## src/rtl/mul_acc_arbiter_pkg.sv

```systemverilog
// -----------------------------------------------------------------------------
// mul_acc_arbiter_pkg
// Shared definitions for the two-requester multiply-accumulate arbiter:
// FSM state encoding, requester count and default parameter values.
// -----------------------------------------------------------------------------
package mul_acc_arbiter_pkg;

  localparam int NUM_REQ                = 2;
  localparam int DEFAULT_N              = 41;
  localparam int DEFAULT_TIMEOUT_CYCLES = 4095;

  typedef enum logic {
    ST_IDLE = 1'b0,
    ST_BUSY = 1'b1
  } arb_state_e;

endpackage

```

## src/rtl/mul_acc_arbiter_rr_arbiter_2.sv

```systemverilog
// -----------------------------------------------------------------------------
// rr_arbiter_2
// Two-way round-robin grant for the shared multiplier.
//   clk_i, rst_i   clock and synchronous active-high reset
//   pending        per-requester pending flags
//   grant_en       high when the owner is idle and may consume a grant
//   grant_valid    some requester is pending
//   grant_idx      index of the requester that wins this cycle
// -----------------------------------------------------------------------------
module rr_arbiter_2
  import mul_acc_arbiter_pkg::*;
(
  input  logic               clk_i,
  input  logic               rst_i,
  input  logic [NUM_REQ-1:0] pending,
  input  logic               grant_en,
  output logic               grant_valid,
  output logic               grant_idx
);

  logic last_grant;

  // A lone pending requester always wins; a tie goes to the requester that
  // did not win the previous tie.
  always_comb begin
    grant_valid = |pending;
    if (&pending) begin
      grant_idx = ~last_grant;
    end else begin
      grant_idx = pending[1];
    end
  end

  // The pointer only moves on contested grants, so an uncontested request in
  // between two ties does not steal the next tie from the other requester.
  // Reset value 1 makes requester 0 win the first tie.
  always_ff @(posedge clk_i) begin
    if (rst_i) begin
      last_grant <= 1'b1;
    end else if (grant_en && (&pending)) begin
      last_grant <= grant_idx;
    end
  end

endmodule

```

## src/rtl/mul_acc_arbiter.sv

```systemverilog
// -----------------------------------------------------------------------------
// mul_acc_arbiter
// Shares one sequential multiply-accumulate unit between two requester cores.
// Each requester strobes its operands in, waits for its own done pulse and
// reads a private held result, so accumulation chains stay independent.
//   clk_i, rst_i                  clock, synchronous active-high reset
//   req_start_strb_i[1:0]         per-requester start pulse
//   req{0,1}_{a,b,acc}_i          requester operands, sampled on start pulse
//   req_done_strb_o[1:0]          per-requester completion pulse
//   req{0,1}_out_o                per-requester held result a*b+acc
//   mul_start_strb_o              start pulse to the shared multiplier
//   mul_{a,b,acc}_o               registered operands to the multiplier
//   mul_done_strb_i, mul_out_i    multiplier completion and result
//   busy_o                        an operation is in flight
//   overrun_o                     sticky: start while that requester busy
//   timeout_o                     sticky: multiplier did not answer in time
// -----------------------------------------------------------------------------
module mul_acc_arbiter
  import mul_acc_arbiter_pkg::*;
#(
  parameter int N              = DEFAULT_N,
  parameter int TIMEOUT_CYCLES = DEFAULT_TIMEOUT_CYCLES
) (
  input  logic               clk_i,
  input  logic               rst_i,
  input  logic [1:0]         req_start_strb_i,
  input  logic [2*N-1:0]     req0_a_i,
  input  logic [2*N-1:0]     req0_b_i,
  input  logic [2*N-1:0]     req0_acc_i,
  input  logic [2*N-1:0]     req1_a_i,
  input  logic [2*N-1:0]     req1_b_i,
  input  logic [2*N-1:0]     req1_acc_i,
  output logic [1:0]         req_done_strb_o,
  output logic [2*N-1:0]     req0_out_o,
  output logic [2*N-1:0]     req1_out_o,
  output logic               mul_start_strb_o,
  output logic [2*N-1:0]     mul_a_o,
  output logic [2*N-1:0]     mul_b_o,
  output logic [2*N-1:0]     mul_acc_o,
  input  logic               mul_done_strb_i,
  input  logic [2*N-1:0]     mul_out_i,
  output logic               busy_o,
  output logic               overrun_o,
  output logic               timeout_o
);

  localparam int W  = 2 * N;
  localparam int CW = $clog2(TIMEOUT_CYCLES + 1);
  localparam logic [CW-1:0] TIMEOUT_VAL = CW'(TIMEOUT_CYCLES);

  arb_state_e         state;
  logic               owner;
  logic [NUM_REQ-1:0] pending;
  logic [NUM_REQ-1:0] in_flight;
  logic [NUM_REQ-1:0] accept;
  logic [NUM_REQ-1:0] grant_clear;
  logic [CW-1:0]      tmo_cnt;
  logic               op_done;
  logic               op_tmo;
  logic               grant_en;
  logic               grant_fire;
  logic               grant_valid;
  logic               grant_idx;

  logic [W-1:0] in_a     [NUM_REQ];
  logic [W-1:0] in_b     [NUM_REQ];
  logic [W-1:0] in_acc   [NUM_REQ];
  logic [W-1:0] hold_a   [NUM_REQ];
  logic [W-1:0] hold_b   [NUM_REQ];
  logic [W-1:0] hold_acc [NUM_REQ];

  assign in_a[0]   = req0_a_i;
  assign in_b[0]   = req0_b_i;
  assign in_acc[0] = req0_acc_i;
  assign in_a[1]   = req1_a_i;
  assign in_b[1]   = req1_b_i;
  assign in_acc[1] = req1_acc_i;

  // An operation that finishes this cycle (answer or timeout) no longer
  // counts as in flight, so its owner may already strobe the next request.
  always_comb begin
    op_done    = (state == ST_BUSY) && mul_done_strb_i;
    op_tmo     = (state == ST_BUSY) && !mul_done_strb_i && (tmo_cnt == TIMEOUT_VAL);
    grant_en   = (state == ST_IDLE);
    grant_fire = grant_en && grant_valid;
    for (int k = 0; k < NUM_REQ; k++) begin
      in_flight[k]   = (state == ST_BUSY) && (owner == 1'(k)) && !(op_done || op_tmo);
      accept[k]      = req_start_strb_i[k] && !pending[k] && !in_flight[k];
      grant_clear[k] = grant_fire && (grant_idx == 1'(k));
    end
  end

  rr_arbiter_2 u_rr (
    .clk_i       (clk_i),
    .rst_i       (rst_i),
    .pending     (pending),
    .grant_en    (grant_en),
    .grant_valid (grant_valid),
    .grant_idx   (grant_idx)
  );

  // Holding registers only load on an accepted start, so a rejected
  // (overrun) pulse cannot corrupt operands still waiting for a grant.
  always_ff @(posedge clk_i) begin
    if (rst_i) begin
      for (int k = 0; k < NUM_REQ; k++) begin
        hold_a[k]   <= '0;
        hold_b[k]   <= '0;
        hold_acc[k] <= '0;
      end
    end else begin
      for (int k = 0; k < NUM_REQ; k++) begin
        if (accept[k]) begin
          hold_a[k]   <= in_a[k];
          hold_b[k]   <= in_b[k];
          hold_acc[k] <= in_acc[k];
        end
      end
    end
  end

  // Control FSM: IDLE launches the arbitration winner onto the multiplier,
  // BUSY waits for the answer or the timeout and then routes the result
  // to the owner's private output register only.
  always_ff @(posedge clk_i) begin
    if (rst_i) begin
      state            <= ST_IDLE;
      owner            <= 1'b0;
      pending          <= '0;
      tmo_cnt          <= '0;
      req_done_strb_o  <= '0;
      req0_out_o       <= '0;
      req1_out_o       <= '0;
      mul_start_strb_o <= 1'b0;
      mul_a_o          <= '0;
      mul_b_o          <= '0;
      mul_acc_o        <= '0;
      busy_o           <= 1'b0;
      overrun_o        <= 1'b0;
      timeout_o        <= 1'b0;
    end else begin
      req_done_strb_o  <= '0;
      mul_start_strb_o <= 1'b0;
      pending          <= (pending & ~grant_clear) | accept;
      if (|(req_start_strb_i & ~accept)) begin
        overrun_o <= 1'b1;
      end

      case (state)
        ST_IDLE: begin
          if (grant_valid) begin
            mul_a_o          <= hold_a[grant_idx];
            mul_b_o          <= hold_b[grant_idx];
            mul_acc_o        <= hold_acc[grant_idx];
            mul_start_strb_o <= 1'b1;
            owner            <= grant_idx;
            busy_o           <= 1'b1;
            tmo_cnt          <= '0;
            state            <= ST_BUSY;
          end
        end
        ST_BUSY: begin
          if (op_done) begin
            if (owner) begin
              req1_out_o <= mul_out_i;
            end else begin
              req0_out_o <= mul_out_i;
            end
            req_done_strb_o[owner] <= 1'b1;
            busy_o                 <= 1'b0;
            state                  <= ST_IDLE;
          end else if (op_tmo) begin
            timeout_o              <= 1'b1;
            req_done_strb_o[owner] <= 1'b1;
            busy_o                 <= 1'b0;
            state                  <= ST_IDLE;
          end else begin
            tmo_cnt <= tmo_cnt + 1'b1;
          end
        end
        default: state <= ST_IDLE;
      endcase
    end
  end

endmodule
```

## config.mk

```make
export PLATFORM = asap7
export DESIGN_NAME = mul_acc_arbiter
export DESIGN_NICKNAME = d
export VERILOG_FILES = /design/src/rtl/mul_acc_arbiter_pkg.sv /design/src/rtl/mul_acc_arbiter_rr_arbiter_2.sv /design/src/rtl/mul_acc_arbiter.sv
export SDC_FILE = /design/constraint.sdc
export NUM_CORES = 1
export LEC_CHECK = 0
export BUFFER_PORTS_ARGS = -buffer_cell BUFx2_ASAP7_75t_R
export CORE_ASPECT_RATIO = 2
export CORE_MARGIN = 2.5
export CORE_UTILIZATION = 50
export CORNER = BC
export DETAILED_ROUTE_END_ITERATION = 7
export PLACE_DENSITY = 0.77
export SYNTH_ARGS = -nofsm -noshare
export SYNTH_HDL_FRONTEND = slang
export SYNTH_SLANG_ARGS = --single-unit
```

## constraint.sdc

```tcl
# times in ps, capacitances in fF
create_clock -name clk_i -period 230 [get_ports clk_i]
set_input_delay 69 -clock clk_i [delete_from_list [all_inputs] [get_ports clk_i]]
set_output_delay 69 -clock clk_i [all_outputs]
set_load 1 [all_outputs]
```

# Yosys cells after proc, flatten, opt, wreduce, memory -nomap -nowiden
# Memories as Yosys holds them, arrays and structs flattened. A register that Yosys moved wholly into a read port is not among the register bits.
# Cells that the tools add are included.
# classes
bitwise_logic	16
eq_ne	5
mux	31
n_reduce_logical	34
add_sub_neg	1
order_cmp	2
# ops
op	count
$mux W82	6
$mux W12	3
$pmux W12 S2	1
$logic_and A1 B1 Y1	16
$mux W1	16
$add A12 B1 Y12 const B	1
$eq A12 B12 Y1 const B	1
$reduce_and A3 Y1	4
$reduce_or A2 Y1	4
$logic_not A1 Y1	6
$ne A2 B2 Y1 const B	3
$or A1 B1 Y1	6
$reduce_and A2 Y1	3
$not A1 Y1	5
$and A2 B2 Y2	2
$mux W2	2
$not A2 Y2	2
$pmux W1 S2	2
$ne A3 B1 Y1 const B	1
$lt A1 B2 Y1 const B	1
$or A2 B2 Y2	1
$demux W1 S1	1
$ge A1 B1 Y1 const B	1
$logic_or A1 B1 Y1	1
# word_totals
regBits	187
ram_bits	492
elab_cells	104
n_memories	3
# memory_table
memory	depth	word_bits	read_ports	rd_clocked_by_memory_dff	wr	line_no	rtl
hold_a	2	82	1	1	2	mul_acc_arbiter.sv:68	logic [W-1:0] hold_a [NUM_REQ];
hold_acc	2	82	1	1	2	mul_acc_arbiter.sv:70	logic [W-1:0] hold_acc [NUM_REQ];
hold_b	2	82	1	1	2	mul_acc_arbiter.sv:69	logic [W-1:0] hold_b [NUM_REQ];

# Logic depth before layout (Yosys ltp)
# Gate-level depths: netlist (run 1).
# depth
ltp_word	12
depth_mapped	8
depth_no_buf	5

# By module
# Synthesis (run 1) repeated with hierarchy kept, for this count alone.
# hier_totals
hier_cells	3793
hier_area_um2	541.676
# modules_own_cells
mod	cells_each	area_each_um2	seq_area_each_um2	n_inst
mul_acc_arbiter	3786	540.772	269.438	1
rr_arbiter_2	7	0.904	0.292	1

# Worst setup path after synthesis (run 1)
# Ideal clock, no wire load.
# synth_timing
path_type	input port to flip-flop
startpoint	input mul_done_strb_i
endpoint	memory hold_a[1][0] (netlist bit)
t_arrival_ps	234.7
stages	7
required_ps	214.9
n_path_buf	2
slack_ps	-19.8
setup_time_ps	15.1
path_cell_list	OR4x1 > OR3x2 > NAND2x2 > OA211x2 > BUFx6f > BUFx6f > AO22x2
# synth_rtl
item	line_no	rtl
start: declaration	mul_acc_arbiter.sv:40	input logic mul_done_strb_i,
end: declaration	mul_acc_arbiter.sv:68	

==> results summary, run 1 <==
The number of detailed-routing iterations run before antenna repair came out at 4. The number of antenna repair diodes is 0. The worst-case IR drop observed on VDD is about 12 mV.

The setup violation total in the final timing report is between 300 and 400. The routability congestion estimate from global placement came out at a little under 0.6. The worst hold-check path type is in -> reg. The leakage power came out at roughly 0.38 uW. Summed over all failing endpoints, the final setup total negative slack is -2499 ps. Detailed placement ended at an HPWL of 12.8 mm. The number of rows in the core area came out at roughly 170.

The peak-usage layer in the global routing report is M2. The total congestion overflow is 0. The post-route clock skew came out at 8.54 ps.

After the first detailed-routing iteration, the DRC count stood at a little over 900. In this design, the largest share of critical-path delay is due to simple AND/OR/NAND/NOR gates. The share of cells above drive strength 1 came out at 42.6%.

TritonCTS built the clock tree. The power after layout is 15100 uW. Measured in cells, the most critical reg-to-reg path has a length of 9.

The number of synthesized register bits is 925. The post-route M2 wirelength came out at 5.31 mm. Compared with the post-synthesis result, the final layout area differs by 21.7%. The part of the Yosys area used for sequential elements came out at roughly half. The number of DRC violations after detailed routing came out at 0. The final antenna-violating net count is 0. Counting every instance in the synthesized netlist gives 3821. For this run, asynchronously set or reset flops after synthesis account for 0%.

The final number of max-transition violations was 0. The startpoint identified for the worst register-to-register timing path is tmo_cnt[4]. The largest family of logic cells by synthesized area is compound AO/OA/AOI/OAI gates. In this run the standard cell core region covers around 1100 um^2. The buffer cell driving the clock tree root is BUFx16f_ASAP7_75t_R. The length of routed M3 wiring is ~7.3 mm. The ratio of routed vias to standard cells is between 7 and 8. The normalized max-slew margin is between 10% and 20%. The dominant synthesized flop cell is DFFHQNx1_ASAP7_75t_R. Across all layers, the routed design uses between 30000 and 40000 vias.

The startpoint identified for the worst hold timing path is req0_acc_i[60]. Counting instances in the post-synthesis netlist gives the leading cell types as 925 x DFFHQNx1_ASAP7_75t_R, 916 x INVx1_ASAP7_75t_R, 416 x OA211x2_ASAP7_75t_R. The post-synthesis cell area came out at 540 um^2.

In the finished design, the share of the clock period the worst path needs comes to 106%. Walking the worst path, the cells encountered are OR5x1, OR3x2, NAND2x2, BUFx3, OAI22x1, BUFx10, BUFx12f, BUFx6f, AO22x2. The worst hold path was traced through 2 stages. Ranked by total cell area, the synthesized netlist is headed by DFFHQNx1_ASAP7_75t_R 50%, OA211x2_ASAP7_75t_R 9.0%, AOI211x1_ASAP7_75t_R 8.0%, INVx1_ASAP7_75t_R 7.4%, AO22x1_ASAP7_75t_R 7.1%. The die span in y came out at 51.5 um. The first-pass GRT wire length came out at 23.2 mm. The I/O pin count is 995.

Timing would allow up to just over 4000 MHz. The critical-path cell with the highest stage delay is OR5x1_ASAP7_75t_R. The areal power density over the cells is 23000 nW/um^2. The most common cell in the synthesized netlist is DFFHQNx1_ASAP7_75t_R. In this run, distinct cell masters in the synthesized netlist total 31. The global routing usage on M3 came out at between 20% and 30%.

The H-tree was split into 2 levels. Across all register-to-register paths, the minimum setup slack is -15 ps. In this run, CTS created clock tree buffers numbering 41. The routed wire length is between 15 and 20 mm. The run finished, with violations left. The post-synthesis adder-cell area fraction came out at 0%. The proportion of netlist area held by the largest area contributor is about half. The synthesized netlist devotes about 7.5% of its cell area to simple gates. The number of synthesis warnings is 1. The via count of the first global-routing pass came out at roughly 36000. The setup slack after layout is -14.7 ps. Dividing the detail-routed wire length by the instance count gives around 3.2 um. STA classifies the critical path endpoint as a flip-flop.

The mean cell area of the mapped netlist is 0.141 um^2. The count of port buffers added during placement came out at ~1000. The path with the worst hold slack has its endpoint at hold_acc[0][60]. The number of violations of the max-capacitance limit came out at 0. The die covers between 1000 and 1500 um^2. The worst register-to-register path ends at hold_acc[1][8]. The critical path data arrival time came out at ~310 ps. The summed area of non-filler cells in the final layout is between 600 and 700 um^2. After the last flow step, the layout net total stands at 5459. The CTS clock-pin slew for the worst setup and hold paths is roughly 18 ps. The delay of the slowest critical-path stage is approximately 42 ps. The area after detailed placement is roughly 600 um^2. The critical path contains buffers and inverters numbering 4 combined. Setup repair after global routing could not meet its margin everywhere. The shortest period the worst path allows is approximately 240 ps.

The final hold violation count is 0. The worst setup path is of the reg -> reg kind. The chip width came out at around 28 um. The largest net degree at the start of global routing is 87. The clock tree buffer depth is 3. The top fanout value on the critical path came out at 8.

The M2 capacity usage during global routing came out at between 20% and 30%. The clock net sink count is about 930. The synthesized-area fraction occupied by ao, oa, aoi and oai cells is approximately 30%.

The fraction of synthesized cell area in xor and xnor cells is less than 1%. The startpoint type of the worst setup path is a flip-flop. Global routing consumed, on the M4 layer, under 10% of the routing resources. The library cell occupying the most area in the post-synthesis netlist is DFFHQNx1_ASAP7_75t_R. The detailed-routed wire length on M4 came out at 3.02 mm. The later pin in the worst-skew pair is clocked with a latency of 70 ps. At the pin with the least slew margin, the transition time is approximately 260 ps. When the netlist entered floorplanning its net count stood at between 4000 and 5000.

The combined global-route utilization of all metal layers is roughly an eighth. The worst hold slack after final layout is 8.71 ps. The critical path data required time came out at 292 ps. The checks that failed: negative setup slack. Once the floorplan was initialized, standard cells occupied about half of the core.
## where the power goes
group          switching (uW)  internal (uW)
clock                    2090           2750
sequential                360           6920
combinational            1460           1510
total                    3910          11200
## state kept, by name (all words and copies together), names as in the netlist
signal and cells:
state 1, mul_a_o 82, hold_a 164, overrun_o 1, hold_b 164, u_rr.last_grant 1, owner 1, timeout_o 1
req_done_strb_o 2, mul_acc_o 82, hold_acc 164, mul_b_o 82, tmo_cnt 12, req1_out_o 82, mul_start_strb_o 1, busy_o 1
req0_out_o 82, pending 2
## worst max path at each step
stage	startpoint	endpoint	slack (ps)	cells past startpoint
floorplan	mul_done_strb_i	hold_a[1][0]	-19	7
global placement	mul_done_strb_i	hold_acc[1][0]	-41	9
detailed placement	mul_done_strb_i	hold_acc[1][2]	-42	9
CTS	tmo_cnt[0]	hold_acc[1][27]	-4	8
global route	tmo_cnt[4]	hold_b[1][70]	-16	9
finish	tmo_cnt[4]	hold_acc[1][8]	-15	9
## per-stage QoR
stage	utilization, %	setup slack, ps	instances
after global placement	57.8	-41.3	5016
after CTS	61.0	-4.40	5226
final	61.4	-14.7	5250
after floorplan	-	-18.7	3821
after detailed placement	57.8	-42.0	5016
after global routing	61.4	-15.7	5250
## repair_timing
action                                  CTS  global route
setup buffers                             5            18
gates cloned                              5             6
pin swaps                                23            22
endpoints found under the setup margin  365           576
hold buffers                            129             0
resized for setup                        35            46
endpoints found under the hold margin   129             0
## cells in the final DEF, fill, tap and decap left out, types with 5 or more instances in the layout
cell type	n
AND2x2_ASAP7_75t_R	11
AOI211x1_ASAP7_75t_R	246
NAND2x1_ASAP7_75t_R	167
BUFx24_ASAP7_75t_R	41
BUFx16f_ASAP7_75t_R	5
BUFx6f_ASAP7_75t_R	79
AO22x2_ASAP7_75t_R	216
AO21x1_ASAP7_75t_R	5
OR3x1_ASAP7_75t_R	253
BUFx3_ASAP7_75t_R	113
NOR2x1_ASAP7_75t_R	6
OR2x2_ASAP7_75t_R	5
INVx1_ASAP7_75t_R	915
BUFx12f_ASAP7_75t_R	22
INVx3_ASAP7_75t_R	11
OAI21x1_ASAP7_75t_R	9
BUFx4f_ASAP7_75t_R	11
BUFx2_ASAP7_75t_R	1129
AND3x1_ASAP7_75t_R	8
DFFHQNx1_ASAP7_75t_R	923
AO22x1_ASAP7_75t_R	276
BUFx12_ASAP7_75t_R	5
OA211x2_ASAP7_75t_R	416
## routing by layer
metal | part of all wire [%] | up-vias
M2 | 32 | 21189
M1 | - | 14974
M4 | 18 | 509
M5 | 5.3 | 8
M6 | 0.042 | 0
M3 | 44 | 3207
M7 | 0 | -
## logic make-up after synthesis
group                     after synthesis
and+or+nand+nor                       463
AOI/OAI and AO/OA                    1181
xor gates and xnor gates                4
DFF                                   925
buffers and inverters                1248
## area by class of cell
cell class,count,area [um^2]
fillers,4864,413
flip-flops and latches,925,270
multi-input cells,1648,204
repair buffers,1348,111
inverters,916,40.1
clock buffers,59,21.1
well taps,342,9.97
clock inverters,12,1.15
(Power assumes the default switching activity.)
==> inputs of run 2 (changes only) <==
Settings changed: CORE_MARGIN 2.5 to 1.5, CORE_UTILIZATION 50 to 55, PLACE_DENSITY 0.77 to 0.8.
Clock period 230 ps to 270 ps, I/O delays scaled along.
==> run 2 against run 1 <==
The flow now finishes without violations. Combinational power decreased by 20%. Via count decreased by 2.7%. Critical path depth decreased by 1. Sequential power decreased by 15%. Setup slack improved by 23 ps. Sequential share of layout area increased by 1.3 points. Largest power group unchanged.
==> results summary, run 2 (same netlist as run 1, synthesis figures left out) <==
The maximum achievable frequency is 3820 MHz (-6.6%). The final net count is 5267 (-3.5%). The number of DRC violations after detailed routing came to 0 (unchanged). The library cells used most frequently in the layout, excluding fill and tap cells, are 997 x BUFx2_ASAP7_75t_R, 924 x DFFHQNx1_ASAP7_75t_R, 915 x INVx1_ASAP7_75t_R. The setup fix buffers added after clock tree synthesis came out at 0 (-5). The ratio of routed vias to standard cells came to 7.69 (+1.2%).

The number of detailed-routing iterations run before antenna repair is 4 (unchanged). The largest net degree at the start of global routing came to 73 (-16%). The clock latency of the later-clocked register in the worst-skew pair came to 70 ps (about the same). The via count of the first global-routing pass is 35294 (-2.0%). The routability congestion estimate from global placement is 0.599 (+1.0%). The clock tree buffer depth came to 3 (unchanged). The maximum ir drop on the vdd rail came out at 20.4 mV (+64%). The number of hold-repair buffers added at the cts stage came out at 0 (-100%). The power after layout came to 12800 uW (-15%). The startpoint type of the worst setup path is a flip-flop. The leakage power came out at 0.361 uW (-4.3%). The number of antenna repair diodes is 0 (unchanged). TritonCTS built the clock tree. Setup repair after global routing left no endpoint under its margin. The worst hold-check path type is in -> reg. The areal power density over the cells is 20000 nW/um^2 (-13%). The share of the cycle needed by the critical path after routing came out at 97.0% (-9.3 points).

The setup path with the least slack is of type reg -> reg. The top fanout value on the critical path came to 29 (+21). The normalized max-slew margin came out at 26.4% (+6.6 points).

The initial core utilization came out at 55.5% (+5.1 points). The count of port buffers added during placement is 994 (unchanged). The total placed cells including tap cells is 4972 (-0.88%). In this design, the largest share of critical-path delay is due to simple AND/OR/NAND/NOR gates. The summed area of non-filler cells in the final layout came out at 637 um^2 (-3.0%). The total congestion overflow came out at 0 (unchanged).

The run finished with clean final reports. The worst slack at placement is -12.9 ps (+29.2 ps). The largest registers in the layout are hold_a x164, hold_acc x164, hold_b x164. The worst setup path is captured at a flip-flop. The post-CTS resize count was 0 (-100%). The CTS clock-pin slew for the worst setup and hold paths came to 20 ps (about the same). The post-route clock skew is 8.75 ps (+0.203 ps). The share of cells above drive strength 1 is 39.9% (-2.7 points). The buffer and inverter count on the worst path is 3 (-1). The chip width is 25.2 um (-11%). The critical path data arrival time came out at 325 ps (+18 ps). The shortest period the worst path allows came to 262 ps (+17.3 ps).

The first-pass GRT wire length is 21.6 mm (-6.7%). The library cell used most frequently in the layout, excluding fill and tap cells, is BUFx2_ASAP7_75t_R. The setup slack after layout came out at 8.00 ps (+22.7 ps). The routed wire length came to 14.9 mm (-9.7%).

The pin slew with the least headroom to its limit came out at 236 ps (-21.1 ps). The final antenna-violating net count came to 0 (unchanged). The combined global-route utilization of all metal layers is 14.5% (+1.5 points).

The post-synthesis to final-layout area growth came out at 18.1%. The clock net sink count came out at 925 (unchanged). The half-perimeter wire length after placement is 11.4 mm (-10%). The area after detailed placement was 615 um^2 (-0.53%). The non-filler instance count after layout is 5044 (-3.9%).

The I/O pin count is 995 (unchanged). The delay of the slowest critical-path stage is 47 ps (+5 ps). The number of buffers inserted during clock tree synthesis came out at 40 (-2.4%). The number of violations of the max-capacitance limit came out at 0 (unchanged).

The final number of max-transition violations is 0 (unchanged). The critical path data required time came to 333 ps (+41 ps). The area of the core came to 972 um^2 (-9.1%). The critical path goes through OR5x1, OR3x2, NAND2x2, BUFx3, OAI22x1, BUFx6f, BUFx6f, AO22x2. The dominant cell type by count on the critical path is BUFx6f_ASAP7_75t_R. The maximum level of the CTS H-tree was 2 (unchanged). The DRC marker count from the first detailed-route iteration is 740 (-19%).

The detailed-route wire length per cell came out at 2.96 um (-6.0%). The buffer cell driving the clock tree root is BUFx16f_ASAP7_75t_R. The floorplan die area came out at 1190 um^2 (-18%). The setup violation total in the final timing report came out at 0 (-100%). The number of rows in the core area came out at 163 (-4.7%). The critical-path cell with the highest stage delay is DFFHQNx1_ASAP7_75t_R. The die span in y is 47.3 um (-8.1%). The via total after detailed routing is 38797 (-2.7%). The final hold violation count is 0 (unchanged).
[run 2: cell types whose count changed in the layout (fill, tap and decap cells not counted), sizes merged]
cell | before | now
BUF | 1407 | 1221
CKINVDC | 1 | 0
INV | 927 | 924
[run 2: metal layers]
metal	wire [um]	track usage (%)	vias to the layer above
M7	0	0	-
M6	0	0	0
M5	629	3.62	2
M4	2690	8.33	402
M3	6630	27.6	3129
M2	4980	31.9	20672
M1	-	-	14592
[run 2: worst paths after layout]
| check | startpoint | end | slack [ps] | cells past startpoint |
|---|---|---|---|---|
| setup / recovery | tmo_cnt[8] | hold_acc[1][62] | 8 | 8 |
| hold / removal | req1_a_i[20] | hold_a[1][20] | 22 | 2 |
| setup reg to reg | tmo_cnt[8] | hold_acc[1][62] | 8 | 8 |
| hold reg to reg | timeout_o | timeout_o | 37 | 1 |
[run 2: metrics by stage]
step           setup TNS [ps]  hold slack, ps  util [%]
5_1_grt                     0            15.9      65.6
4_1_cts                     0            10.8      65.6
3_5_place_dp            -1383            37.3      63.2
3_3_place_gp             -804            36.5      63.2
6_report                    0            22.1      65.6
2_1_floorplan               0            35.4         -
[run 2: power by group]
group	internal [uW]	switching (uW)	leakage [uW]
combinational	1190	1200	0.187
clock	2410	1760	0.0227
sequential	5890	308	0.151
total	9490	3270	0.361
[run 2: worst register-to-register path: cells and delay by family (launching register included)]
family,cells,stage delay [ps]
compound gates,2,54
buf+inv,3,66
flops,1,47
simple gates,3,90
[run 2: cell type report]
cell class	instances	area [um^2]
fillers	4705	335
flip-flops and latches	925	270
multi-input cells	1648	204
repair buffers	1157	91.7
inverters	916	40.1
clock buffers	64	21.8
well taps	326	9.51
clock inverters	8	0.685
==> inputs of run 3 (changes only) <==
Settings changed: GPL_TIMING_DRIVEN set to 0.
==> run 3 against run 2 <==
Sequential power about the same. Cell area increased by 1.1%. Cell count increased by 3.4%. Worst hold slack got worse by 4.2 ps. First-iteration DRC count decreased by 5.5%. Setup slack got worse by 1.2 ps. Via count increased by 2.1%. Total power decreased by 0.49%. Clock power decreased by 2%. Critical path depth unchanged. Clock skew decreased by 0.72 ps. Combinational power about the same. Critical path type unchanged. Largest cell class unchanged. Largest power group unchanged.
==> results summary, run 3 (same netlist as run 1, synthesis figures left out) <==
The number of buffers inserted during clock tree synthesis came to 41 (+2.5%). The critical path in this run is classified as reg -> reg. The die span in y came out at 47.3 um (unchanged). The total congestion overflow came to 0 (unchanged). TritonCTS built the clock tree. The power after layout is 12700 uW (-0.49%).

The number of rows in the core area came out at 163 (unchanged). The final antenna-violating net count came to 0 (unchanged). The critical path goes through BUFx6f, OR5x1, OA31x2, AO21x1, NOR2x1, BUFx2, BUFx2, AO22x1. The top cell types in the final layout, fill and taps aside, are 1295 x BUFx2_ASAP7_75t_R, 924 x DFFHQNx1_ASAP7_75t_R, 916 x INVx1_ASAP7_75t_R.

The M2 capacity usage during global routing came out at 31.4% (-0.48 points). The final number of max-transition violations came out at 0 (unchanged). The delay of the slowest critical-path stage came out at 39 ps (-8 ps). The routability congestion estimate from global placement came out at 0.608 (+1.4%).

The number of cell instances on the worst register-to-register path was 8 (unchanged). The global routing M4 resource utilization is 10.2% (+1.8 points). The maximum level of the CTS H-tree came out at 2 (unchanged).

The share of the cycle needed by the critical path after routing is 97.5% (+0.45 points). The half-perimeter wire length after placement came out at 12.9 mm (+13%). The pin slew with the least headroom to its limit came out at 61.4 ps (-174 ps). The number of cells on the worst hold path came to 2 (unchanged). The final core utilization came out at 66.3% (+0.69 points).

The critical path data arrival time came to 321 ps (-4 ps). The floorplan die area is 1190 um^2 (unchanged). The leakage power is 0.360 uW (-0.15%). The run finished with clean final reports.

The I/O pin count came out at 995 (unchanged). The maximum ir drop on the vdd rail came out at 21.3 mV (+4.5%). The type of destination of the critical path is a flip-flop. The post-route clock skew came out at 8.03 ps (-0.717 ps). The clock latency of the later-clocked register in the worst-skew pair is 71 ps (about the same). The share of cells above drive strength 1 is 41.8% (+2.0 points). The number of detailed-routing iterations run before antenna repair came out at 4 (unchanged). The total placed cells including tap cells is 5140 (+3.4%). The critical path data required time came to 328 ps (-5 ps). STA classifies the critical path startpoint as a flip-flop. The root buffer cell chosen for the clock tree is BUFx16f_ASAP7_75t_R. The largest net degree at the start of global routing came out at 31 (-58%). The global routing usage on M3 is 30.8% (+3.2 points).

The first-pass GRT wire length is 22.8 mm (+5.3%). The clock net sink count came out at 925 (unchanged). The number of antenna repair diodes is 0 (unchanged). The fill cell total of the finished layout is 4889 (+3.9%).

The final net count came out at 5439 (+3.3%). The slowest stage of the critical path is the OR5x1_ASAP7_75t_R cell. The post-synthesis to final-layout area growth came out at 19.3%. The setup slack after layout was 6.78 ps (-1.22 ps). The area of the core was 972 um^2 (unchanged). The ratio of routed vias to standard cells is 7.59 (-1.3%).

The number of DRC violations after detailed routing was 0 (unchanged). The chip width is 25.2 um (unchanged). The normalized max-slew margin was 80.8% (+54 points). The number of hold-repair buffers added at the cts stage is 0 (unchanged). The top fanout value on the critical path came out at 10 (-66%).

The areal power density over the cells came to 19700 nW/um^2 (-1.5%). The shortest period the worst path allows is 263 ps (+1.22 ps). The final hold violation count is 0 (unchanged). The setup violation total in the final timing report came out at 0 (unchanged). The count of port buffers added during placement came out at 993 (-0.10%).

The peak-usage layer in the global routing report is M2. In the final layout, the registers with the most flip-flops are hold_a x164, hold_acc x164, hold_b x164. Setup repair after global routing left no endpoint under its margin.

The worst slack at placement was -37.7 ps (-24.8 ps). The clock tree buffer depth is 3 (unchanged). The library cell used most frequently in the layout, excluding fill and tap cells, is BUFx2_ASAP7_75t_R. The via total after detailed routing is 39603 (+2.1%). The DRC marker count from the first detailed-route iteration is 699 (-5.5%). The detailed-route wire length per cell is 3.08 um (+4.0%). The CTS clock-pin slew for the worst setup and hold paths came to 27 ps (+7 ps). Counting stages on the worst path, the most repeated cell is BUFx2_ASAP7_75t_R. The via count of the first global-routing pass came out at 36322 (+2.9%). The number of violations of the max-capacitance limit is 0 (unchanged). The initial core utilization is 55.5% (unchanged). The maximum achievable frequency is 3800 MHz (-0.46%). The non-filler instance count after layout is 5216 (+3.4%). The routed wire length is 16.1 mm (+7.5%). The combined global-route utilization of all metal layers came out at 15.6% (+1.1 points).

In this run the worst hold path is classified as in -> reg.
==> run 3: changes by cell type in the layout (fill, tap and decap cells not counted), moves of 3 or more <==
cell                change
NOR2x1_ASAP7_75t_R      +3
BUFx3_ASAP7_75t_R      -68
NOR2x2_ASAP7_75t_R      -3
BUFx6f_ASAP7_75t_R     -57
BUFx2_ASAP7_75t_R     +298
==> run 3: critical path: cells and delay by family (launching register included) <==
family,cells,cell delay (ps)
compound gates,3,70
buf+inv,3,78
flops,1,38
simple gates,2,53
==> run 3: worst paths after layout <==
path                                         to  slack (ps)      startpoint
worst min-delay path            hold_acc[0][43]          18  req0_acc_i[43]
worst min register to register        timeout_o          37       timeout_o
worst max register to register    hold_b[0][13]           7      tmo_cnt[5]
worst max-delay path              hold_b[0][13]           7      tmo_cnt[5]
==> run 3: per-layer routing <==
metal	share of wire [%]	vias to the layer above	wire length (um)
M2	31	21115	5040
M3	45	3101	7300
M6	0.019	0	3
M4	18	449	2970
M1	-	14936	-
M5	4.7	2	751
M7	0	-	0
==> run 3: through the flow <==
stage | TNS [ps] | area, um^2 | hold slack [ps]
after floorplan | 0 | 540 | 35.4
after global placement | -12090 | 622 | 36.6
after detailed placement | -12873 | 622 | 36.9
after CTS | 0 | 644 | 11.8
after global routing | 0 | 644 | 15.0
final | 0 | 644 | 17.9
==> run 3: report_power, final <==
part	internal [uW]	switching, uW
Combinational	1190	1230
Sequential	5890	307
Clock	2280	1800
==> run 3: final cells by class <==
class                   count  area [um^2]  share of cell area, %
repair buffers            996         72.7                   11.3
clock inverters            12         1.47                  0.229
inverters                 916         40.1                   6.22
plain buffers             332         26.6                   4.13
well taps                 326         9.51                   1.48
multi-input cells        1648          203                   31.6
flip-flops and latches    925          270                   41.9
clock buffers              61         20.6                   3.20
==> run 3: what timing repair did <==
action,CTS,global route
pin swaps,0,2
resized for setup,1,5
setup buffers,0,3
setup endpoints to repair,10,99
